This run uses the ASAP7 PDK with modified .lib files. The gates' delay, capacitance and power values were changed, so the results differ from those of the original ASAP7. The other PDK files (.lef, .gds, wire RC) are unchanged.

`config.mk`:
```
export PLATFORM = asap7
export DESIGN_NAME = alu_muldiv_flat
export DESIGN_NICKNAME = d
export VERILOG_FILES = /design/src/rtl/alu_muldiv_if.sv /design/src/rtl/alu_muldiv.sv /design/src/flat_wrapper.sv
export SDC_FILE = /design/constraint.sdc
export NUM_CORES = 1
export LEC_CHECK = 0
export BC_NLDM_LIB_FILES = /design/modified/asap7sc7p5t_AO_RVT_FF_nldm_211120.lib /design/modified/asap7sc7p5t_INVBUF_RVT_FF_nldm_220122.lib /design/modified/asap7sc7p5t_OA_RVT_FF_nldm_211120.lib /design/modified/asap7sc7p5t_SIMPLE_RVT_FF_nldm_211120.lib /design/modified/asap7sc7p5t_SEQ_RVT_FF_nldm_220123.lib
export BUFFER_PORTS_ARGS = -buffer_cell BUFx2_ASAP7_75t_R
export CAP_MARGIN = 10
export CORE_UTILIZATION = 55
export CORNER = BC
export DETAILED_ROUTE_END_ITERATION = 10
export PLACE_DENSITY_LB_ADDON = 0.25
export SETUP_SLACK_MARGIN = 10.0
export SLEW_MARGIN = 25
export SYNTH_ARGS = -nofsm -noshare
export SYNTH_HDL_FRONTEND = slang
export SYNTH_SLANG_ARGS = --single-unit
```
`constraint.sdc`:
```
# times in ps, capacitances in fF
create_clock -name clk_i -period 1170 [get_ports clk_i]
set_input_delay 117 -clock clk_i [delete_from_list [all_inputs] [get_ports clk_i]]
set_output_delay 117 -clock clk_i [all_outputs]
set_load 0.5 [all_outputs]
```
`src/rtl/alu_muldiv_if.sv`:
```
// rtl/alu_muldiv_if.sv - request/result bundle between execute stage and mul/div unit
interface alu_muldiv_if #(
    parameter int XLEN = 32
);
    logic            valid_i;
    logic            ready_o;
    logic [2:0]      op_i;
    logic [XLEN-1:0] op_1_i;
    logic [XLEN-1:0] op_2_i;
    logic            abort_i;
    logic            valid_o;
    logic [XLEN-1:0] result_o;

    modport master (
        output valid_i, op_i, op_1_i, op_2_i, abort_i,
        input  ready_o, valid_o, result_o
    );

    modport slave (
        input  valid_i, op_i, op_1_i, op_2_i, abort_i,
        output ready_o, valid_o, result_o
    );
endinterface

```
`src/rtl/alu_muldiv.sv`:
```
// rtl/alu_muldiv.sv - iterative RV32M/RV64M multiply/divide, fixed latency with early-out
module alu_muldiv #(
    parameter int XLEN  = 32,
    parameter int CNT_W = 6
) (
    input  logic       clk_i,
    input  logic       rst_i,
    alu_muldiv_if.slave bus
);
    typedef enum logic [1:0] {S_IDLE, S_CALC, S_DONE} state_t;

    state_t              state;
    logic [CNT_W-1:0]    counter;
    logic [2:0]          op_q;
    logic                neg_q;
    logic [XLEN-1:0]     opnd_q;
    logic [2*XLEN-1:0]   acc_q;
    logic                ready_q;
    logic                done_q;
    logic [XLEN-1:0]     result_q;

    logic                is_div, a_signed, b_signed, a_neg, b_neg, neg_in;
    logic [XLEN-1:0]     a_mag, b_mag, early_res;
    logic                div_zero, div_ovf;

    always_comb begin
        is_div   = bus.op_i[2];
        a_signed = is_div ? ~bus.op_i[0] : (bus.op_i[1:0] == 2'd1 || bus.op_i[1:0] == 2'd2);
        b_signed = is_div ? ~bus.op_i[0] : (bus.op_i[1:0] == 2'd1);
        a_neg    = a_signed & bus.op_1_i[XLEN-1];
        b_neg    = b_signed & bus.op_2_i[XLEN-1];
        a_mag    = a_neg ? ({XLEN{1'b0}} - bus.op_1_i) : bus.op_1_i;
        b_mag    = b_neg ? ({XLEN{1'b0}} - bus.op_2_i) : bus.op_2_i;
        // Remainder takes the dividend's sign; quotient and products take the XOR.
        neg_in   = (bus.op_i[2] & bus.op_i[1]) ? a_neg : (a_neg ^ b_neg);
        div_zero = is_div & (bus.op_2_i == {XLEN{1'b0}});
        div_ovf  = is_div & ~bus.op_i[0]
                 & (bus.op_1_i == {1'b1, {(XLEN-1){1'b0}}})
                 & (bus.op_2_i == {XLEN{1'b1}});
        if (div_zero)
            early_res = bus.op_i[1] ? bus.op_1_i : {XLEN{1'b1}};
        else
            early_res = bus.op_i[1] ? {XLEN{1'b0}} : bus.op_1_i;
    end

    logic [XLEN:0]       mul_sum, div_shift, div_diff;
    logic [2*XLEN-1:0]   mul_nxt, div_nxt, acc_nxt, prod_fin;
    logic [XLEN-1:0]     quo, rem, fin_res;

    always_comb begin
        // Multiply: acc = {partial_hi, multiplier}, add multiplicand on LSB then shift right.
        mul_sum = {1'b0, acc_q[2*XLEN-1:XLEN]} + (acc_q[0] ? {1'b0, opnd_q} : {(XLEN+1){1'b0}});
        mul_nxt = {mul_sum, acc_q[XLEN-1:1]};

        // Divide: acc = {remainder, dividend/quotient}, shift left and trial-subtract.
        div_shift = acc_q[2*XLEN-1:XLEN-1];
        div_diff  = div_shift - {1'b0, opnd_q};
        if (div_diff[XLEN])
            div_nxt = {div_shift[XLEN-1:0], acc_q[XLEN-2:0], 1'b0};
        else
            div_nxt = {div_diff[XLEN-1:0], acc_q[XLEN-2:0], 1'b1};

        acc_nxt  = op_q[2] ? div_nxt : mul_nxt;
        prod_fin = neg_q ? ({(2*XLEN){1'b0}} - acc_nxt) : acc_nxt;
        quo      = acc_nxt[XLEN-1:0];
        rem      = acc_nxt[2*XLEN-1:XLEN];

        if (!op_q[2])
            fin_res = (op_q[1:0] == 2'd0) ? prod_fin[XLEN-1:0] : prod_fin[2*XLEN-1:XLEN];
        else if (op_q[1])
            fin_res = neg_q ? ({XLEN{1'b0}} - rem) : rem;
        else
            fin_res = neg_q ? ({XLEN{1'b0}} - quo) : quo;
    end

    always_ff @(posedge clk_i) begin
        if (rst_i) begin
            state    <= S_IDLE;
            counter  <= '0;
            op_q     <= '0;
            neg_q    <= 1'b0;
            opnd_q   <= '0;
            acc_q    <= '0;
            ready_q  <= 1'b1;
            done_q   <= 1'b0;
            result_q <= '0;
        end else begin
            case (state)
                S_IDLE: begin
                    if (bus.valid_i && !bus.abort_i) begin
                        op_q    <= bus.op_i;
                        neg_q   <= neg_in;
                        opnd_q  <= is_div ? b_mag : a_mag;
                        acc_q   <= {{XLEN{1'b0}}, (is_div ? a_mag : b_mag)};
                        ready_q <= 1'b0;
                        if (div_zero || div_ovf) begin
                            state    <= S_DONE;
                            done_q   <= 1'b1;
                            result_q <= early_res;
                        end else begin
                            state   <= S_CALC;
                            counter <= CNT_W'(XLEN - 1);
                        end
                    end
                end
                S_CALC: begin
                    if (bus.abort_i) begin
                        state   <= S_IDLE;
                        ready_q <= 1'b1;
                    end else begin
                        acc_q   <= acc_nxt;
                        counter <= counter - 1'b1;
                        if (counter == '0) begin
                            state    <= S_DONE;
                            done_q   <= 1'b1;
                            result_q <= fin_res;
                        end
                    end
                end
                S_DONE: begin
                    state   <= S_IDLE;
                    ready_q <= 1'b1;
                    done_q  <= 1'b0;
                end
                default: begin
                    state   <= S_IDLE;
                    ready_q <= 1'b1;
                    done_q  <= 1'b0;
                end
            endcase
        end
    end

    // A flush landing on the result cycle must suppress the pulse immediately.
    assign bus.ready_o  = ready_q;
    assign bus.valid_o  = done_q & ~bus.abort_i;
    assign bus.result_o = result_q;
endmodule

```
`src/flat_wrapper.sv`:
```
// flat-port wrapper written by rule: the top's interface ports become plain ports
module alu_muldiv_flat 
#(
    parameter int XLEN  = 32,
    parameter int CNT_W = 6
)
  (clk_i, rst_i, bus_valid_i, bus_op_i, bus_op_1_i, bus_op_2_i, bus_abort_i, bus_ready_o, bus_valid_o, bus_result_o);
  alu_muldiv_if #(.XLEN(XLEN)) bus_i ();
  input  logic clk_i;
  input  logic rst_i;
  input wire logic [$bits(bus_i.valid_i)-1:0] bus_valid_i;
  input wire logic [$bits(bus_i.op_i)-1:0] bus_op_i;
  input wire logic [$bits(bus_i.op_1_i)-1:0] bus_op_1_i;
  input wire logic [$bits(bus_i.op_2_i)-1:0] bus_op_2_i;
  input wire logic [$bits(bus_i.abort_i)-1:0] bus_abort_i;
  output wire logic [$bits(bus_i.ready_o)-1:0] bus_ready_o;
  output wire logic [$bits(bus_i.valid_o)-1:0] bus_valid_o;
  output wire logic [$bits(bus_i.result_o)-1:0] bus_result_o;
  assign bus_i.valid_i = bus_valid_i;
  assign bus_i.op_i = bus_op_i;
  assign bus_i.op_1_i = bus_op_1_i;
  assign bus_i.op_2_i = bus_op_2_i;
  assign bus_i.abort_i = bus_abort_i;
  assign bus_ready_o = bus_i.ready_o;
  assign bus_valid_o = bus_i.valid_o;
  assign bus_result_o = bus_i.result_o;
  alu_muldiv #(.XLEN(XLEN), .CNT_W(CNT_W)) u_core (.clk_i(clk_i), .rst_i(rst_i), .bus(bus_i));
endmodule
```
`asap7_excerpts/config.mk`:
```
# Excerpt of asap7/config.mk
# The design's config.mk overrides what is set with ?=.
export DONT_USE_CELLS          = *x1p*_ASAP7* *xp*_ASAP7*
export DONT_USE_CELLS          += SDF* ICG*
export IO_PLACER_H             ?= M4
export IO_PLACER_V             ?= M5
export PLACE_DENSITY ?= 0.60
export MIN_ROUTING_LAYER       ?= M2
export MIN_CLK_ROUTING_LAYER   ?= M4
export MAX_ROUTING_LAYER       ?= M7
```
`asap7_excerpts/tech.lef`:
```
# Excerpt of asap7/lef/asap7_tech_1x_201209.lef
LAYER M1
  TYPE ROUTING ;
  DIRECTION VERTICAL ;
  PITCH 0.036 ;
  WIDTH 0.018 ;
END M1
LAYER M2
  TYPE ROUTING ;
  DIRECTION HORIZONTAL ;
  WIDTH 0.018 ;
  PITCH 0.045 0.036 ;
END M2
LAYER M3
  TYPE ROUTING ;
  DIRECTION VERTICAL ;
  PITCH 0.036 ;
  WIDTH 0.018 ;
END M3
LAYER M4
  TYPE ROUTING ;
  DIRECTION HORIZONTAL ;
  PITCH 0.048 ;
  WIDTH 0.024 ;
END M4
LAYER M5
  TYPE ROUTING ;
  DIRECTION VERTICAL ;
  PITCH 0.048 ;
  WIDTH 0.024 ;
END M5
LAYER M6
  TYPE ROUTING ;
  DIRECTION HORIZONTAL ;
  PITCH 0.064 ;
  WIDTH 0.032 ;
END M6
LAYER M7
  TYPE ROUTING ;
  DIRECTION VERTICAL ;
  PITCH 0.064 ;
  WIDTH 0.032 ;
  TYPE ROUTING ;
  DIRECTION VERTICAL ;
END M7
# Excerpt of asap7/lef/asap7sc7p5t_28_R_1x_220121a.lef
SITE asap7sc7p5t
  CLASS CORE ;
  SIZE 0.054 BY 0.270 ;
END asap7sc7p5t
```
`asap7_excerpts/setRC.tcl`:
```
# Excerpt of asap7/setRC.tcl
# Resistance in kohm and capacitance in fF, per um of wire. Final timing uses extracted values instead.
set_layer_rc -layer M2 -resistance 4.62311E-02 -capacitance 1.84542E-01
set_layer_rc -layer M3 -resistance 3.63251E-02 -capacitance 1.53955E-01
set_layer_rc -layer M4 -resistance 2.03083E-02 -capacitance 1.89434E-01
set_layer_rc -layer M5 -resistance 1.93005E-02 -capacitance 1.71593E-01
set_layer_rc -layer M6 -resistance 1.18619E-02 -capacitance 1.76146E-01
set_layer_rc -layer M7 -resistance 1.25311E-02 -capacitance 1.47030E-01
set_wire_rc -signal -resistance 3.23151E-02 -capacitance 1.73323E-01
set_wire_rc -clock -resistance 5.13971E-02 -capacitance 1.44549E-01
```
`asap7_excerpts/modified/cells.lib`:
```
/* modified .lib (not the original values) */
/* An excerpt, not the whole library; the values are the modified ones that the flow read. It holds,
   for a selection of cell families, the type with the most total area after synthesis (run 1). Some
   cells of the worst setup path after synthesis (run 1) are included. Some of that path's arcs have
   their delay table, with only the index points near the path's slews and loads. Where several
   tables fit an arc's edges, the slowest sets its delay; tables that set no delay on this path are
   left out. The other tables are samples, cut to their first index points. All files have the units
   and conditions of the first. Other cells, attributes and tables are omitted. */
/* /design/modified/asap7sc7p5t_AO_RVT_FF_nldm_211120.lib (modified) */
library (asap7sc7p5t_AO_RVT_FF_nldm_211120) {
  delay_model : table_lookup;
  capacitive_load_unit (1,ff);
  leakage_power_unit : "1pW";
  time_unit : "1ps";
  voltage_unit : "1V";
  nom_voltage : 0.77;
  lu_table_template (delay_template_7x7_x1) {
    variable_1 : input_net_transition;
    variable_2 : total_output_net_capacitance;
  }
  cell (AO21x1_ASAP7_75t_R) {
    area : 0.08748;
    leakage_power () {
      value : 38.5471;
    }
    pin (Y) {
      direction : output;
      function : "(A1 * A2) + (B)";
    }
    pin (A1) {
      direction : input;
      capacitance : 0.626208;
      rise_capacitance : 0.626208;
      fall_capacitance : 0.617713;
    }
    pin (A2) {
      direction : input;
      capacitance : 0.640515;
      rise_capacitance : 0.640515;
      fall_capacitance : 0.640341;
    }
    pin (B) {
      direction : input;
      capacitance : 0.640808;
      rise_capacitance : 0.633086;
      fall_capacitance : 0.640808;
    }
  }
  cell (AO32x1_ASAP7_75t_R) {
    area : 0.11664;
    pin (Y) {
      direction : output;
      function : "(A1 * A2 * A3) + (B1 * B2)";
      timing () {
        related_pin : "A1";
        timing_sense : positive_unate;
        timing_type : combinational;
        when : "(A2 * A3 * B1 * !B2)";
        cell_fall (delay_template_7x7_x1) {
          index_1 ("5, 10, 20, 40");
          index_2 ("0.72, 1.44");
          values ( \
            "25.349, 28.562", \
            "26.7612, 29.9519", \
            "29.6251, 32.8296", \
            "34.3643, 37.6834" \
          );
        }
      }
    }
    pin (A1) {
      direction : input;
      capacitance : 0.561492;
      rise_capacitance : 0.556543;
      fall_capacitance : 0.561492;
    }
    pin (A2) {
      direction : input;
      capacitance : 0.474434;
      rise_capacitance : 0.474434;
      fall_capacitance : 0.471052;
    }
    pin (A3) {
      direction : input;
      capacitance : 0.522622;
      rise_capacitance : 0.522622;
      fall_capacitance : 0.51897;
    }
    pin (B1) {
      direction : input;
      capacitance : 0.490768;
      rise_capacitance : 0.490011;
      fall_capacitance : 0.490768;
    }
    pin (B2) {
      direction : input;
      capacitance : 0.44752;
      rise_capacitance : 0.44752;
      fall_capacitance : 0.442335;
    }
  }
}
/* /design/modified/asap7sc7p5t_INVBUF_RVT_FF_nldm_220122.lib (modified) */
library (asap7sc7p5t_INVBUF_RVT_FF_nldm_211120) {
  lu_table_template (delay_template_7x7_x1) {
    variable_1 : input_net_transition;
    variable_2 : total_output_net_capacitance;
  }
  cell (BUFx2_ASAP7_75t_R) {
    area : 0.0729;
    leakage_power () {
      value : 61.7548;
    }
    pin (Y) {
      direction : output;
      function : "A";
      timing () {
        related_pin : "A";
        timing_sense : positive_unate;
        timing_type : combinational;
        cell_fall (delay_template_7x7_x1) {
          index_1 ("20, 40");
          index_2 ("5.76, 11.52, 23.04");
          values ( \
            "36.7358, 47.2203, 67.6889", \
            "44.3557, 54.9779, 75.4727" \
          );
        }
      }
    }
    pin (A) {
      direction : input;
      capacitance : 0.565501;
      rise_capacitance : 0.565501;
      fall_capacitance : 0.565172;
    }
  }
  cell (INVx1_ASAP7_75t_R) {
    area : 0.04374;
    leakage_power () {
      value : 20.8744;
    }
    pin (Y) {
      direction : output;
      function : "!A";
      timing () {
        related_pin : "A";
        timing_sense : negative_unate;
        timing_type : combinational;
        cell_rise (delay_template_7x7_x1) {
          index_1 ("5, 10, 20");
          index_2 ("0.72, 1.44");
          values ( \
            "6.58952, 9.09509", \
            "8.46473, 11.2287", \
            "11.1185, 14.7899" \
          );
        }
      }
    }
    pin (A) {
      direction : input;
      capacitance : 0.615344;
      rise_capacitance : 0.61531;
      fall_capacitance : 0.615344;
    }
  }
}
/* /design/modified/asap7sc7p5t_OA_RVT_FF_nldm_211120.lib (modified) */
library (asap7sc7p5t_OA_RVT_FF_nldm_211120) {
  lu_table_template (delay_template_7x7_x1) {
    variable_1 : input_net_transition;
    variable_2 : total_output_net_capacitance;
  }
  cell (OA211x2_ASAP7_75t_R) {
    area : 0.11664;
    leakage_power () {
      value : 62.6259;
    }
    pin (Y) {
      direction : output;
      function : "(A1 * B * C) + (A2 * B * C)";
    }
    pin (A1) {
      direction : input;
      capacitance : 0.519519;
      rise_capacitance : 0.515173;
      fall_capacitance : 0.519519;
    }
    pin (A2) {
      direction : input;
      capacitance : 0.547602;
      rise_capacitance : 0.547264;
      fall_capacitance : 0.547602;
    }
    pin (B) {
      direction : input;
      capacitance : 0.419536;
      rise_capacitance : 0.419536;
      fall_capacitance : 0.413079;
    }
    pin (C) {
      direction : input;
      capacitance : 0.429371;
      rise_capacitance : 0.429371;
      fall_capacitance : 0.421576;
    }
  }
  cell (OA21x2_ASAP7_75t_R) {
    area : 0.10206;
    pin (Y) {
      direction : output;
      function : "(A1 * B) + (A2 * B)";
      timing () {
        related_pin : "A2";
        timing_sense : positive_unate;
        timing_type : combinational;
        cell_fall (delay_template_7x7_x1) {
          index_1 ("20, 40, 80");
          index_2 ("1.44, 2.88, 5.76");
          values ( \
            "24.0552, 26.819, 31.4638", \
            "29.3555, 32.2344, 36.9917", \
            "37.0067, 40.0284, 44.8555" \
          );
        }
      }
    }
    pin (A1) {
      direction : input;
      capacitance : 0.593623;
      rise_capacitance : 0.585715;
      fall_capacitance : 0.593623;
    }
    pin (A2) {
      direction : input;
      capacitance : 0.62255;
      rise_capacitance : 0.62255;
      fall_capacitance : 0.622484;
    }
    pin (B) {
      direction : input;
      capacitance : 0.610868;
      rise_capacitance : 0.610868;
      fall_capacitance : 0.604082;
    }
  }
}
/* /design/modified/asap7sc7p5t_SIMPLE_RVT_FF_nldm_211120.lib (modified) */
library (asap7sc7p5t_SIMPLE_RVT_FF_nldm_250407) {
  lu_table_template (delay_template_7x7) {
    variable_1 : input_net_transition;
    variable_2 : total_output_net_capacitance;
  }
  power_lut_template (power_template_7x7) {
    variable_1 : input_transition_time;
    variable_2 : total_output_net_capacitance;
  }
  cell (AND2x2_ASAP7_75t_R) {
    area : 0.08748;
    cell_leakage_power : 75.8533;
    leakage_power () {
      value : 75.8533;
    }
    pin (Y) {
      direction : output;
      function : "(A * B)";
      internal_power () {
        related_pin : "B";
        rise_power (power_template_7x7) {
          index_1 ("5, 10, 20");
          index_2 ("1.44, 2.88");
          values ( \
            "0.531276, 0.549017", \
            "0.523243, 0.53875", \
            "0.513133, 0.522725" \
          );
        }
      }
    }
    pin (A) {
      direction : input;
      capacitance : 0.429801;
      rise_capacitance : 0.429801;
      fall_capacitance : 0.421219;
    }
    pin (B) {
      direction : input;
      capacitance : 0.438528;
      rise_capacitance : 0.437866;
      fall_capacitance : 0.438528;
    }
  }
  cell (AND5x2_ASAP7_75t_R) {
    area : 0.2916;
    pin (Y) {
      direction : output;
      function : "(A * B * C * D * E)";
      timing () {
        related_pin : "C";
        timing_sense : positive_unate;
        timing_type : combinational;
        cell_rise (delay_template_7x7) {
          index_1 ("20, 40");
          index_2 ("5.76, 11.52");
          values ( \
            "43.842, 54.5481", \
            "47.181, 57.9975" \
          );
        }
      }
    }
    pin (A) {
      direction : input;
      capacitance : 0.825839;
      rise_capacitance : 0.823293;
      fall_capacitance : 0.825839;
    }
    pin (B) {
      direction : input;
      capacitance : 0.789336;
      rise_capacitance : 0.789336;
      fall_capacitance : 0.765768;
    }
    pin (C) {
      direction : input;
      capacitance : 0.813496;
      rise_capacitance : 0.813496;
      fall_capacitance : 0.789724;
    }
    pin (D) {
      direction : input;
      capacitance : 0.788188;
      rise_capacitance : 0.788188;
      fall_capacitance : 0.76171;
    }
    pin (E) {
      direction : input;
      capacitance : 0.779281;
      rise_capacitance : 0.779281;
      fall_capacitance : 0.752774;
    }
  }
  cell (FAx1_ASAP7_75t_R) {
    area : 0.20412;
    pin (CON) {
      direction : output;
      function : "(!A * !B) + (!A * !CI) + (!B * !CI)";
      timing () {
        related_pin : "B";
        timing_sense : negative_unate;
        timing_type : combinational;
        when : "(!A * CI)";
        cell_rise (delay_template_7x7) {
          index_1 ("5, 10, 20, 40");
          index_2 ("0.72, 1.44, 2.88");
          values ( \
            "28.4542, 35.7546, 49.9647", \
            "30.9981, 38.3939, 52.7121", \
            "36.6033, 43.9977, 58.4189", \
            "46.5426, 55.2805, 70.2833" \
          );
        }
      }
    }
    pin (SN) {
      direction : output;
      function : "(A * B * !CI) + (A * !B * CI) + (!A * B * CI) + (!A * !B * !CI)";
    }
    pin (A) {
      direction : input;
      capacitance : 2.20674;
      rise_capacitance : 2.20674;
      fall_capacitance : 2.20471;
    }
    pin (B) {
      direction : input;
      capacitance : 2.42134;
      rise_capacitance : 2.41781;
      fall_capacitance : 2.42134;
    }
    pin (CI) {
      direction : input;
      capacitance : 1.78339;
      rise_capacitance : 1.78096;
      fall_capacitance : 1.78339;
    }
  }
  cell (MAJx2_ASAP7_75t_R) {
    area : 0.13122;
    cell_leakage_power : 60.8962;
    leakage_power () {
      value : 60.8962;
    }
    pin (Y) {
      direction : output;
      function : "(A * B) + (A * C) + (B * C)";
    }
    pin (A) {
      direction : input;
      capacitance : 0.712896;
      rise_capacitance : 0.712896;
      fall_capacitance : 0.712566;
    }
    pin (B) {
      direction : input;
      capacitance : 1.35076;
      rise_capacitance : 1.33882;
      fall_capacitance : 1.35076;
    }
    pin (C) {
      direction : input;
      capacitance : 1.16322;
      rise_capacitance : 1.16047;
      fall_capacitance : 1.16322;
    }
  }
  cell (NAND2x1_ASAP7_75t_R) {
    area : 0.08748;
    cell_leakage_power : 58.4182;
    leakage_power () {
      value : 58.4182;
    }
    pin (Y) {
      direction : output;
      function : "(!A) + (!B)";
    }
    pin (A) {
      direction : input;
      capacitance : 0.830815;
      rise_capacitance : 0.830815;
      fall_capacitance : 0.804889;
    }
    pin (B) {
      direction : input;
      capacitance : 0.832023;
      rise_capacitance : 0.830784;
      fall_capacitance : 0.832023;
    }
  }
  cell (NAND3x1_ASAP7_75t_R) {
    area : 0.16038;
    pin (Y) {
      direction : output;
      function : "(!A) + (!B) + (!C)";
      timing () {
        related_pin : "B";
        timing_sense : negative_unate;
        timing_type : combinational;
        cell_rise (delay_template_7x7) {
          index_1 ("5, 10, 20, 40");
          index_2 ("0.72, 1.44");
          values ( \
            "9.57602, 11.67", \
            "11.1716, 13.2825", \
            "14.3505, 16.6907", \
            "19.0815, 22.0868" \
          );
        }
      }
    }
    pin (A) {
      direction : input;
      capacitance : 1.09392;
      rise_capacitance : 1.09053;
      fall_capacitance : 1.09392;
    }
    pin (B) {
      direction : input;
      capacitance : 1.06411;
      rise_capacitance : 1.06411;
      fall_capacitance : 1.02955;
    }
    pin (C) {
      direction : input;
      capacitance : 1.02673;
      rise_capacitance : 1.02673;
      fall_capacitance : 0.988457;
    }
  }
  cell (NOR2x1_ASAP7_75t_R) {
    area : 0.08748;
    cell_leakage_power : 20.6428;
    leakage_power () {
      value : 20.6428;
    }
    pin (Y) {
      direction : output;
      function : "(!A * !B)";
    }
    pin (A) {
      direction : input;
      capacitance : 1.14391;
      rise_capacitance : 1.10539;
      fall_capacitance : 1.14391;
    }
    pin (B) {
      direction : input;
      capacitance : 1.1594;
      rise_capacitance : 1.1594;
      fall_capacitance : 1.15734;
    }
  }
  cell (NOR2x2_ASAP7_75t_R) {
    area : 0.1458;
    pin (Y) {
      direction : output;
      function : "(!A * !B)";
      timing () {
        related_pin : "B";
        timing_sense : negative_unate;
        timing_type : combinational;
        cell_fall (delay_template_7x7) {
          index_1 ("20, 40");
          index_2 ("1.44, 2.88, 5.76");
          values ( \
            "15.5469, 20.1022, 27.3994", \
            "19.5696, 25.4912, 35.0312" \
          );
        }
      }
    }
    pin (A) {
      direction : input;
      capacitance : 2.21373;
      rise_capacitance : 2.14072;
      fall_capacitance : 2.21373;
    }
    pin (B) {
      direction : input;
      capacitance : 2.33791;
      rise_capacitance : 2.33791;
      fall_capacitance : 2.33348;
    }
  }
  cell (OR2x2_ASAP7_75t_R) {
    area : 0.08748;
    pin (Y) {
      direction : output;
      function : "(A) + (B)";
      timing () {
        related_pin : "B";
        timing_sense : positive_unate;
        timing_type : combinational;
        cell_fall (delay_template_7x7) {
          index_1 ("10, 20, 40");
          index_2 ("1.44, 2.88");
          values ( \
            "21.7903, 24.8058", \
            "25.5162, 28.5148", \
            "31.1876, 34.2956" \
          );
        }
      }
    }
    pin (A) {
      direction : input;
      capacitance : 0.591343;
      rise_capacitance : 0.578356;
      fall_capacitance : 0.591343;
    }
    pin (B) {
      direction : input;
      capacitance : 0.589203;
      rise_capacitance : 0.589203;
      fall_capacitance : 0.588615;
    }
  }
  cell (OR3x1_ASAP7_75t_R) {
    area : 0.08748;
    cell_leakage_power : 32.0349;
    leakage_power () {
      value : 32.0349;
    }
    pin (Y) {
      direction : output;
      function : "(A) + (B) + (C)";
    }
    pin (A) {
      direction : input;
      capacitance : 0.673306;
      rise_capacitance : 0.673306;
      fall_capacitance : 0.672041;
    }
    pin (B) {
      direction : input;
      capacitance : 0.631583;
      rise_capacitance : 0.619504;
      fall_capacitance : 0.631583;
    }
    pin (C) {
      direction : input;
      capacitance : 0.665656;
      rise_capacitance : 0.652158;
      fall_capacitance : 0.665656;
    }
  }
  cell (XNOR2x2_ASAP7_75t_R) {
    area : 0.16038;
    cell_leakage_power : 80.2698;
    leakage_power () {
      value : 80.2698;
    }
    pin (Y) {
      direction : output;
      function : "(A * B) + (!A * !B)";
      timing () {
        related_pin : "A";
        timing_sense : non_unate;
        timing_type : combinational;
        cell_rise (delay_template_7x7) {
          index_1 ("5, 10");
          index_2 ("1.44, 2.88, 5.76");
          values ( \
            "26.5412, 29.4435, 34.6541", \
            "28.0201, 30.9293, 36.1347" \
          );
        }
      }
      internal_power () {
        related_pin : "B";
        rise_power (power_template_7x7) {
          index_1 ("5, 10, 20");
          index_2 ("1.44, 2.88, 5.76");
          values ( \
            "1.28126, 1.30148, 1.31864", \
            "1.26902, 1.28803, 1.30624", \
            "1.2616, 1.28099, 1.29937" \
          );
        }
      }
    }
    pin (A) {
      direction : input;
      capacitance : 0.984838;
      rise_capacitance : 0.979005;
      fall_capacitance : 0.984838;
    }
    pin (B) {
      direction : input;
      capacitance : 0.923049;
      rise_capacitance : 0.923049;
      fall_capacitance : 0.835577;
    }
  }
}
/* /design/modified/asap7sc7p5t_SEQ_RVT_FF_nldm_220123.lib (modified) */
library (asap7sc7p5t_SEQ_RVT_FF_nldm_220123) {
  lu_table_template (delay_template_7x7) {
    variable_1 : input_net_transition;
    variable_2 : total_output_net_capacitance;
  }
  power_lut_template (passive_power_template_7x1) {
    variable_1 : input_transition_time;
  }
  cell (DFFHQNx1_ASAP7_75t_R) {
    area : 0.2916;
    leakage_power () {
      value : 66.3071;
    }
    pin (QN) {
      direction : output;
      function : "IQN";
      timing () {
        related_pin : "CLK";
        timing_sense : non_unate;
        timing_type : rising_edge;
        cell_fall (delay_template_7x7) {
          index_1 ("5, 10, 20");
          index_2 ("0.72, 1.44, 2.88");
          values ( \
            "49.2981, 54.7572, 63.5952", \
            "51.6314, 57.0952, 65.9353", \
            "55.7853, 61.2506, 70.0815" \
          );
        }
      }
    }
    pin (CLK) {
      direction : input;
      capacitance : 0.464589;
      rise_capacitance : 0.46053;
      fall_capacitance : 0.464589;
      internal_power () {
        when : "(!D * !QN)";
        fall_power (passive_power_template_7x1) {
          index_1 ("5, 10, 20");
          values ( \
            "0.737237, 0.731286, 0.72599" \
          );
        }
      }
    }
    pin (D) {
      direction : input;
      capacitance : 0.553001;
      rise_capacitance : 0.553001;
      fall_capacitance : 0.551138;
    }
    ff (IQN,IQNN) {
      clocked_on : "CLK";
      next_state : "!D";
    }
  }
}
```
# results with the modified .lib
======== The excerpt's cells in the synthesized netlist (run 1) ========
instances and area
  cell type                      number  total area (um^2)
  DFFHQNx1                       142     41.407
  XNOR2x2                        181     29.029
  AND2x2                         226     19.770
  OA211x2                        165     19.246
  AO21x1                         214     18.721
  NAND2x1                        158     13.822
  BUFx2                          179     13.049
  OA21x2                         107     10.920
  MAJx2                          55      7.217
  OR3x1                          81      7.086
  NOR2x1                         79      6.911
  AO32x1                         56      6.532
  OR2x2                          73      6.386
  INVx1                          131     5.730
  NAND3x1                        11      1.764
  AND5x2                         5       1.458
  FAx1                           2       0.408
  NOR2x2                         1       0.146
  types not in the excerpt (39)  680     89.929
  total                          2,546   299.532

======== Slew, load and delay along the worst setup path after synthesis (run 1) ========
OpenSTA, ideal clock, no wires.
launch
  path kind ............................... register to register
  launch clock arrival .................... 0.0 ps
arcs
  cell type  arc      transitions  input slew (ps)  fanout  load (fF)  cell delay (ps)  arrival at the output (ps)
  DFFHQNx1   CLK->QN  rise->fall   0.0              1       0.68       46.7             46.7
  BUFx3      A->Y     fall->fall   19.3             6       6.46       32.8             79.4
  BUFx4f     A->Y     fall->fall   21.4             10      8.99       33.7             113.2
  BUFx3      A->Y     fall->fall   22.4             10      7.24       35.0             148.2
  BUFx2      A->Y     fall->fall   23.5             10      6.93       40.2             188.4
  BUFx2      A->Y     fall->fall   31.0             10      8.75       46.4             234.8
  BUFx2      A->Y     fall->fall   37.9             10      5.96       43.9             278.7
  OR2x2      B->Y     fall->fall   28.2             1       2.42       29.9             308.6
  FAx1       B->CON   fall->rise   13.9             4       2.44       50.5             359.1
  AO32x1     A2->Y    rise->rise   100.9            2       1.27       40.2             399.3
  OR4x1      C->Y     rise->rise   18.6             5       3.93       28.8             428.1
  AND4x1     A->Y     rise->rise   31.6             4       2.96       39.0             467.1
  OA211x2    A1->Y    rise->rise   28.1             4       3.83       33.7             500.7
  AOI211x1   A2->Y    rise->fall   19.8             1       0.62       20.6             521.3
  OA21x2     A2->Y    fall->fall   23.8             3       2.28       26.7             548.0
  NAND3x1    B->Y     fall->rise   11.9             1       0.47       11.0             559.0
  AND4x1     C->Y     rise->rise   14.1             1       0.57       25.9             584.9
  BUFx2      A->Y     rise->rise   11.2             7       5.47       31.5             616.3
  AND5x2     C->Y     rise->rise   29.1             2       1.57       37.5             653.9
  AND5x2     E->Y     rise->rise   15.3             3       4.38       41.5             695.4
  NOR2x2     B->Y     rise->fall   24.5             2       1.38       16.3             711.6
  OR5x1      E->Y     fall->fall   27.1             1       0.56       41.8             753.4
  AO32x1     A1->Y    fall->fall   13.1             1       1.25       30.0             783.4
  AOI21x1    A1->Y    fall->rise   15.4             1       0.55       11.0             794.4
end of the path
  arrival ................................. 794.4 ps
  data required time ...................... 1,149.0 ps
  path slack .............................. 354.6 ps

# results with the modified .lib
==> flow_summary_export.csv, run 1 <==
group,metric,value,unit
sta,worst_slew_pin_slew,242,ps
detailed_routing,drc_errors,0,
clocking,clkSinkCount,142,
clocking,clock_path_buffers,2,
status,outcome,"finished clean",
final_layout,final_area,306,sq um
place,place_congestion,0.678,
synthesis,post-synth-top-area-cell,"DFFHQNx1",
worst_setup_path,arrival,931,ps
final_layout,drive_gt1_frac,0.445,
synthesis,synth_warnings,1,
sta,fin_tns_setup,0,ps
clocking,cts_buffers,17,
power_and_ir_drop,p_leak,127,nW
place,hpwl,6.52,mm
worst_setup_path,criticalPathCategory,"register to register",
sta,fin_crit_sh,0.733,
detailed_routing,num_vias,25500,
sta,hold_viol,0,
global_routing,grt_pass1_vias,21600,
worst_setup_path,worstPathRequired,1244,ps
floorplan,rows,86,
global_routing,grt_start_max_net_pins,83,
sta,skew,14.4,ps
clocking,cts.clk_slew.worst_paths,17,ps
sta,hold-worst-slack,55.4,ps
floorplan,initial_core_util,0.554,
sta,finalSetupViolations,0,
final_layout,final_nets,2547,
global_routing,overflow,0,
clocking,clk_root_buffer_cell,"BUFx8",
place,place_area,297,sq um
floorplan,die_h,25.3,um
worst_setup_path,r2r_start,"u_core.opnd_q[0]",
synthesis,synth_area,300,sq um
synthesis,yosysUniqueCellTypes,57,
worst_setup_path,cp-end-kind,"register",
sta,period_minus_slack,857,ps
synthesis,ys_seq_elements,142,
clocking,cts_tree,"done",
final_layout,area_growth,2.09,%
detailed_routing,totalWireLength,8.48,mm
global_routing,grt_pass1_wl,12.4,mm
worst_setup_path,reg2reg_to,"u_core.bus.result_o[31]",
worst_setup_path,slowest_stage,"OAI21x1",
synthesis,synth.most_common_cell,"AND2x2",
job,drv_cap,0,
sta,max_slew_margin,0.245,
clocking,hold_buffers,0,
detailed_routing,drtIter0Drc,734,
worst_setup_path,reg2reg_depth,17,
detailed_routing,wl_per_cell,3.19,um
worst_setup_path,critPathMaxStageDelay,134,ps
worst_setup_path,start_kind,"register",
power_and_ir_drop,cellPowerDensity,2700,nW/um^2
power_and_ir_drop,ir_drop,1290,uV
final_layout,diodes,0,
min_path,hp-class,"primary input to register",
synthesis,async_flop_share,0,
floorplan,core_area,540,sq um
worst_setup_path,startpoint,"u_core.opnd_q[0]",
synthesis,synth_flop_cell,"DFFHQNx1",
clocking,clock_latency,101,ps
worst_setup_path,crit_chain,"INVx1 -> AND2x2 -> FAx1 -> MAJx2 -> MAJx2 -> AO21x2 -> AOI221x1 -> OAI21x1 -> AND3x1 -> OR5x1 -> AND4x1 -> AND2x2 -> AND4x1 -> AND5x2 -> OAI21x1 -> AO221x1 -> AOI221x1",
synthesis,synth_cells,2546,
floorplan,pin_count,105,
worst_setup_path,crit_fanout,41,
floorplan,die_w,25.3,um
synthesis,synth_area_leaders,"DFFHQNx1 14%, XNOR2x2 9.7%, AND2x2 6.6%",
clocking,htree_levels,4,
place,portBuffers,104,
detailed_routing,viasPerCell,9.58,
sta,slew_violations,0,
sta,finalWorstSetupSlack,313,ps
synthesis,seq_area_frac_synth,0.138,
sta,rsz0062_at_grt,"false",
synthesis,synth_top_area_share,0.138,
clocking,cts.repair.resized,0,
clocking,cts_setup_buffers,0,
place,dp_slack,331,ps
worst_setup_path,worstSetupEndpoint,"u_core.bus.result_o[31]",
synthesis,synth_commonest_cells,"226 x AND2x2, 214 x AO21x1, 181 x XNOR2x2",
final_layout,post-route-util,0.566,
synthesis,synth.avg_cell_area,0.118,sq um
synthesis,syn-num-nets,2619,
floorplan,dieArea,642,sq um
detailed_routing,first_pass_iters,4,
sta,fmax,1170,MHz
global_routing,track_usage,0.153,
worst_setup_path,r2r_setup_slack,313,ps
detailed_routing,ant_nets,0,
==> metrics by stage <==
| stage | power, W | instances |
|---|---|---|
| after floorplan | 0.000547 | 2546 |
| after global placement | 0.000590 | 2623 |
| after detailed placement | 0.000593 | 2623 |
| after CTS | 0.000817 | 2655 |
| after global routing | 0.000842 | 2659 |
| final | 0.000826 | 2659 |
==> cell families (layout without fill, tap and decap cells) <==
logic type               Yosys count  in the layout  share of synthesized area
AND/OR/NAND/NOR                  904            904                      0.282
flip-flops                       142            142                      0.138
buffers and inverters            351            292                     0.0775
XOR/XNOR                         242            242                      0.130
AO/OA/AOI/OAI                    850            850                      0.347
adder cells (fa/ha/maj)           57             57                     0.0255
==> cells in the final DEF (no fill, tap or decap), types with 31 or more instances in the layout <==
cell	count
AND3x1	142
NOR2x1	79
BUFx2	102
AOI211x1	64
OA21x2	107
INVx1	129
OAI22x1	34
AO32x1	56
AND4x1	53
AOI21x1	43
OR2x2	73
XOR2x2	59
AND2x2	226
DFFHQNx1	139
OAI21x1	31
MAJx2	55
OR3x1	80
OA211x2	165
XNOR2x2	181
AO21x1	214
AO221x1	42
NAND2x1	156
==> worst max-delay path, delay by kind of cell, from the launching register on <==
| kind | cells | cell delay (ps) |
|---|---|---|
| flops | 1 | 81 |
| compound gates | 6 | 290 |
| fa+ha+maj | 3 | 142 |
| buf+inv | 1 | 23 |
| simple gates | 7 | 288 |
==> metal layers <==
layer | part of all wire | wire length [um] | vias up | GRT usage
M4 | 0.14 | 1180 | 219 | 0.0482
M5 | 0.027 | 233 | 2 | 0.0299
M6 | 0.00012 | 1 | 0 | 0
M2 | 0.35 | 2970 | 14000 | 0.354
M3 | 0.48 | 4090 | 2143 | 0.309
M7 | 0 | 0 | - | 0
M1 | - | - | 9149 | -
==> area by class of cell <==
class                      count  area, sq um
clock buffer                  18         5.54
timing repair buffer         124         10.3
multi-input combinational   2053          235
fill                        2853          235
clock inverter                14         2.35
tap                          172         5.02
sequential                   142         41.5
inverter                     136         6.08
==> worst min-delay path by stage <==
stage | from | slack, ps | end | depth (start not counted)
6_report | bus_op_i[0] | 55 | u_core.op_q[0] | 2
5_1_grt | bus_op_i[0] | 55 | u_core.op_q[0] | 2
4_1_cts | bus_op_i[0] | 53 | u_core.op_q[0] | 2
3_5_place_dp | u_core.acc_q[16] | 61 | u_core.acc_q[16] | 1
3_3_place_gp | u_core.acc_q[16] | 62 | u_core.acc_q[16] | 1
2_1_floorplan | u_core.acc_q[16] | 59 | u_core.acc_q[16] | 1
==> state kept, by name, summed over array words and instances, names as in the netlist <==
name                 cells
u_core.acc_q            64
u_core.bus.ready_o       1
u_core.bus.result_o     32
u_core.counter           6
u_core.done_q            1
u_core.neg_q             1
u_core.op_q              3
u_core.opnd_q           32
u_core.state             2
==> power breakdown <==
part / internal (W) / leakage, nW / switching, W
combinational: 0.000187 / 112 / 0.000185
clock: 0.000133 / 4.76 / 0.0000967
sequential: 0.000201 / 10.3 / 0.0000236
No activity file was read; power rests on OpenSTA's default activity.
==> run 2: changes to the inputs <==
clock period = 840 ps   (was 1170 ps; I/O delays follow)
# results with the modified .lib
==> run 2 against run 1 <==
Compared with the run above: clock skew down 5.2 ps; critical path depth fell by 1; design area grew 0.43%; die area stayed put; clock power grew 40%; cell count up 0.75%; worst hold slack lost 34 ps; combinational power is 41% higher; via count down 0.58%; largest cell class unchanged; global-route usage about the same; sequential share of layout area down 0.059 points; critical path type unchanged; wire length shrank 0.24%.
==> flow_summary_export.csv, run 2 (synthesis results as in run 1) <==
group,metric,value,unit
worst_setup_path,critPathTopFamily,"compound AO/OA/AOI/OAI gates",
worst_setup_path,startpoint,"u_core.opnd_q[1]",
worst_setup_path,path_common_cell,"AO21x1",
global_routing,grt_pass1_wl,12.4,mm
clocking,hold_buffers,0,
sta,worst_slew_pin_slew,234,ps
detailed_routing,wl_m2,2.95,mm
clocking,clkSinkCount,142,
min_path,hp-start,"bus_op_i[0]",
sta,period_minus_slack,799,ps
floorplan,rows,86,
clocking,cts_tree,"done",
clocking,clk_root_buffer_cell,"BUFx8",
detailed_routing,num_vias,25300,
final_layout,regMostFlops,"u_core.acc_q",
sta,slew_violations,0,
global_routing,grt_pass1_vias,21800,
sta,fin_tns_setup,0,ps
place,place_congestion,0.677,
worst_setup_path,arrival,887,ps
sta,fin_crit_sh,0.951,
place,portBuffers,104,
worst_setup_path,critPathMaxStageDelay,77,ps
global_routing,track_usage,0.153,
floorplan,initial_core_util,0.554,
floorplan,die_h,25.3,um
clocking,cts_buffers,17,
power_and_ir_drop,cellPowerDensity,3750,nW/um^2
place,hpwl,6.60,mm
worst_setup_path,worstPathRequired,928,ps
detailed_routing,totalWireLength,8.46,mm
power_and_ir_drop,p_leak,129,nW
worst_setup_path,cp-end-kind,"register",
worst_setup_path,crit_fanout,13,
worst_setup_path,slowest_stage,"DFFHQNx1",
sta,hold-worst-slack,21.9,ps
sta,max_slew_margin,0.269,
worst_setup_path,r2r_start,"u_core.opnd_q[1]",
detailed_routing,wl_m3,4.17,mm
global_routing,overflow,0,
sta,finalSetupViolations,0,
worst_setup_path,crit_chain,"INVx1 -> FAx1 -> MAJx2 -> MAJx2 -> AO21x2 -> AOI221x1 -> OA21x2 -> XNOR2x1 -> AO21x1 -> AND4x1 -> AO21x1 -> XOR2x2 -> OA33x2 -> OA211x2 -> AO21x1 -> OA211x2",
final_layout,largest_reg_flops,64,
final_layout,final_nets,2567,
final_layout,drive_gt1_frac,0.449,
floorplan,pin_count,105,
clocking,cts_setup_buffers,0,
job,drv_cap,0,
worst_setup_path,path_buf_inv,1,
sta,rsz0062_at_grt,"false",
detailed_routing,wl_per_cell,3.16,um
detailed_routing,top_layer,"M6",
sta,fmax,1250,MHz
global_routing,grt_start_max_net_pins,78,
detailed_routing,wl_m4,1.19,mm
final_layout,mostFrequentLayoutCells,"226 x AND2x2, 214 x AO21x1, 181 x XNOR2x2, 165 x OA211x2, 156 x NAND2x1",
clocking,cts.clk_slew.worst_paths,16,ps
clocking,cts.repair.resized,0,
min_path,hp-class,"primary input to register",
floorplan,core_area,540,sq um
detailed_routing,ant_nets,0,
power_and_ir_drop,p_total,0.00115,W
detailed_routing,drtIter0Drc,807,
detailed_routing,drc_errors,0,
floorplan,die_w,25.3,um
clocking,htree_levels,4,
final_layout,final_common_cell,"AND2x2",
sta,skew,9.14,ps
final_layout,area_growth,2.54,%
detailed_routing,first_pass_iters,7,
sta,hold_viol,0,
power_and_ir_drop,ir_drop,1960,uV
detailed_routing,viasPerCell,9.46,
clocking,clock_path_buffers,2,
worst_setup_path,start_kind,"register",
status,outcome,"finished clean",
worst_setup_path,criticalPathCategory,"register to register",
final_layout,diodes,0,
clocking,clock_latency,97,ps
floorplan,dieArea,642,sq um
==> run 2: cell types whose count changed in the layout (fill, tap and decap cells not counted), moves of 2 or more <==
| cell | before | now |
|---|---|---|
| BUFx16f | 20 | 17 |
| BUFx3 | 18 | 38 |
| BUFx6f | 0 | 2 |
| INVx4 | 2 | 4 |
| INVx5 | 3 | 1 |
==> run 2: path summary, 6_finish.rpt <==
check	slack, ps	to	cells after the start
max	41	u_core.bus.result_o[5]	16
min	22	u_core.op_q[0]	2
max reg2reg	41	u_core.bus.result_o[5]	16
min reg2reg	62	u_core.acc_q[16]	1
==> run 2: final cells by class <==
type / count / area [sq um]
clock buffers: 20 / 5.85
clock inverters: 12 / 2.03
fillers: 2822 / 233
inverters: 136 / 6.08
multi-input cells: 2053 / 235
flip-flops and latches: 142 / 41.5
well taps: 172 / 5.02
repair buffers: 144 / 11.6
==> run 2: layer usage <==
| metal | GRT usage | vias to the layer above |
|---|---|---|
| M5 | 0.0180 | 6 |
| M2 | 0.353 | 13800 |
| M7 | 0 | - |
| M3 | 0.317 | 2103 |
| M4 | 0.0506 | 205 |
| M1 | - | 9189 |
| M6 | 0 | 0 |
==> run 2: stage by stage <==
step	instances	utilization	worst slack, ps	instance area, sq um
global placement	2645	0.553	61.6	299
floorplan	2546	-	24.6	300
detailed placement	2645	0.553	53.5	299
global route	2679	0.568	31.2	307
finish	2679	0.568	41.4	307
CTS	2677	0.567	55.5	307
==> run 2: worst register-to-register path, stage delays in order, from the launching register on <==
cell	delay, ps
DFFHQNx1	77
INVx1	29
FAx1	51
MAJx2	63
MAJx2	48
AO21x2	39
AOI221x1	62
OA21x2	51
XNOR2x1	65
AO21x1	70
AND4x1	69
AO21x1	32
XOR2x2	26
OA33x2	31
OA211x2	31
AO21x1	22
OA211x2	25
==> run 2: where the power goes <==
part | internal, W | switching, W | total (W)
clock network | 0.000191 | 0.000129 | 0.000320
registers | 0.000280 | 0.0000278 | 0.000308
logic | 0.000261 | 0.000262 | 0.000523
==> run 3: changes to the inputs <==
clock period = 649 ps   (was 840 ps; I/O delays follow)
# results with the modified .lib
==> run 3 against run 2 <==
Compared with the run above: first-iteration DRC count down 2.5%; the run now ends with setup timing unresolved; clock skew up 0.49 ps; via count up 4.5%; core utilization up 3.7 points; critical path depth up 2; maximum frequency up 18%; non-clock buffer count up 201; clock power up 29%; clock-buffer cell count down 1; sequential cell count unchanged; combinational power up 43%.
==> flow_summary_export.csv, run 3 (synthesis results as in run 1) <==
group,metric,value,unit
sta,slew_violations,0,
power_and_ir_drop,cellPowerDensity,4720,nW/um^2
clocking,clock_latency,98,ps
power_and_ir_drop,p_total,0.00155,W
worst_setup_path,path_buf_inv,2,
power_and_ir_drop,p_leak,148,nW
detailed_routing,drc_errors,0,
final_layout,final_common_cell,"AND2x2",
detailed_routing,num_vias,26500,
final_layout,drive_gt1_frac,0.497,
detailed_routing,wl_m4,1.26,mm
job,drv_cap,0,
worst_setup_path,cp-end-kind,"register",
detailed_routing,drtIter0Drc,787,
detailed_routing,wl_m3,4.48,mm
final_layout,mostFrequentLayoutCells,"215 x AND2x2, 212 x AO21x1, 212 x BUFx3, 181 x XNOR2x2, 165 x OA211x2",
global_routing,use_m3,0.342,
worst_setup_path,arrival,752,ps
place,portBuffers,104,
clocking,cts_buffers,17,
power_and_ir_drop,ir_drop,2810,uV
detailed_routing,ant_nets,0,
clocking,clock_path_buffers,2,
clocking,htree_levels,4,
place,hpwl,6.97,mm
worst_setup_path,critPathTopFamily,"compound AO/OA/AOI/OAI gates",
status,outcome,"finished, violations left",
detailed_routing,viasPerCell,9.19,
global_routing,top_usage_layer,"M2",
detailed_routing,wl_per_cell,3.07,um
global_routing,grt_pass1_vias,22800,
final_layout,area_growth,9.28,%
detailed_routing,totalWireLength,8.85,mm
final_layout,post-route-util,0.606,
clocking,clk_root_buffer_cell,"BUFx8",
sta,hold_viol,0,
sta,fmax,1470,MHz
status,violations,"setup timing",
clocking,clkSinkCount,142,
sta,finalWorstSetupSlack,-29.4,ps
clocking,cts.clk_slew.worst_paths,18,ps
worst_setup_path,start_kind,"register",
detailed_routing,first_pass_iters,4,
place,place_area,317,sq um
sta,max_slew_margin,0.365,
floorplan,core_area,540,sq um
final_layout,multi_input_area,237,sq um
worst_setup_path,worstPathRequired,722,ps
final_layout,regArea,41.5,sq um
floorplan,initial_core_util,0.554,
final_layout,largest_reg_flops,64,
worst_setup_path,crit_chain,"INVx2 -> AND2x4 -> FAx1 -> MAJx2 -> MAJx2 -> AO21x2 -> AOI221x1 -> OA21x2 -> XNOR2x2 -> BUFx6f -> OA21x2 -> AO22x2 -> AND5x2 -> AND5x2 -> NOR2x2 -> OR5x1 -> AO32x1 -> AOI21x1",
sta,fin_crit_sh,1.05,
floorplan,rows,86,
global_routing,overflow,0,
final_layout,final_area,327,sq um
worst_setup_path,critPathMaxStageDelay,64,ps
sta,skew,9.63,ps
clocking,cts_tree,"done",
sta,period_minus_slack,678,ps
place,place_congestion,0.642,
floorplan,dieArea,642,sq um
final_layout,nFillCells,2805,
worst_setup_path,slowest_stage,"DFFHQNx1",
global_routing,track_usage,0.160,
floorplan,die_h,25.3,um
floorplan,die_w,25.3,um
final_layout,diodes,0,
global_routing,grtUsagem2,0.351,
detailed_routing,wl_m2,2.89,mm
final_layout,final_nets,2768,
sta,rsz0062_at_grt,"true",
sta,worst_slew_pin_slew,203,ps
worst_setup_path,criticalPathCategory,"register to register",
global_routing,grt_pass1_wl,12.9,mm
global_routing,m4_usage,0.0478,
worst_setup_path,crit_fanout,6,
sta,finalSetupViolations,23,
sta,fin_tns_setup,-251,ps
min_path,hp-class,"primary input to register",
floorplan,pin_count,105,
global_routing,grt_start_max_net_pins,71,
final_layout,regMostFlops,"u_core.acc_q",
run 3: layout make-up:
type,count,share of cell area
well taps,172,0.0153
repair buffers,345,0.0941
multi-input cells,2053,0.723
clock buffers,19,0.0175
inverters,136,0.0186
flip-flops and latches,142,0.127
clock inverters,13,0.00517
run 3: final timing paths:
kind | from | to | slack (ps) | depth (start not counted)
max | u_core.opnd_q[0] | u_core.bus.result_o[29] | -29 | 18
max reg2reg | u_core.opnd_q[0] | u_core.bus.result_o[29] | -29 | 18
min reg2reg | u_core.acc_q[16] | u_core.acc_q[16] | 63 | 1
min | bus_op_i[0] | u_core.op_q[0] | 6 | 2
run 3: through the flow:
stage / cells / hold WS [ps] / setup slack [ps]
global route: 2880 / 2.73 / -33.1
finish: 2880 / 5.71 / -29.4
detailed placement: 2830 / 61.7 / -22.1
CTS: 2873 / 2.37 / -26.2
global placement: 2828 / 61.8 / -14.7
floorplan: 2546 / 58.9 / -68.1
run 3: timing repair:
| item | in CTS | in global routing |
|---|---|---|
| hold buffers | 0 | 0 |
| pin swaps | 45 | 26 |
| setup endpoints to repair | 27 | 31 |
| setup buffers | 12 | 7 |
| gates cloned | 0 | 0 |
| resized for setup | 30 | 5 |
run 3: power breakdown:
| group | internal (W) | leakage (nW) | total [W] | switching (W) |
|---|---|---|---|---|
| sequential | 0.000362 | 10.3 | 0.000387 | 0.0000241 |
| clock | 0.000243 | 4.73 | 0.000413 | 0.000170 |
| combinational | 0.000378 | 133 | 0.000746 | 0.000368 |
run 3: metal layers:
| layer | share of wire | vias to the layer above |
|---|---|---|
| M1 | - | 9588 |
| M2 | 0.33 | 14500 |
| M3 | 0.51 | 2182 |
| M4 | 0.14 | 168 |
| M5 | 0.025 | 2 |
| M6 | 0 | 0 |
| M7 | 0 | - |
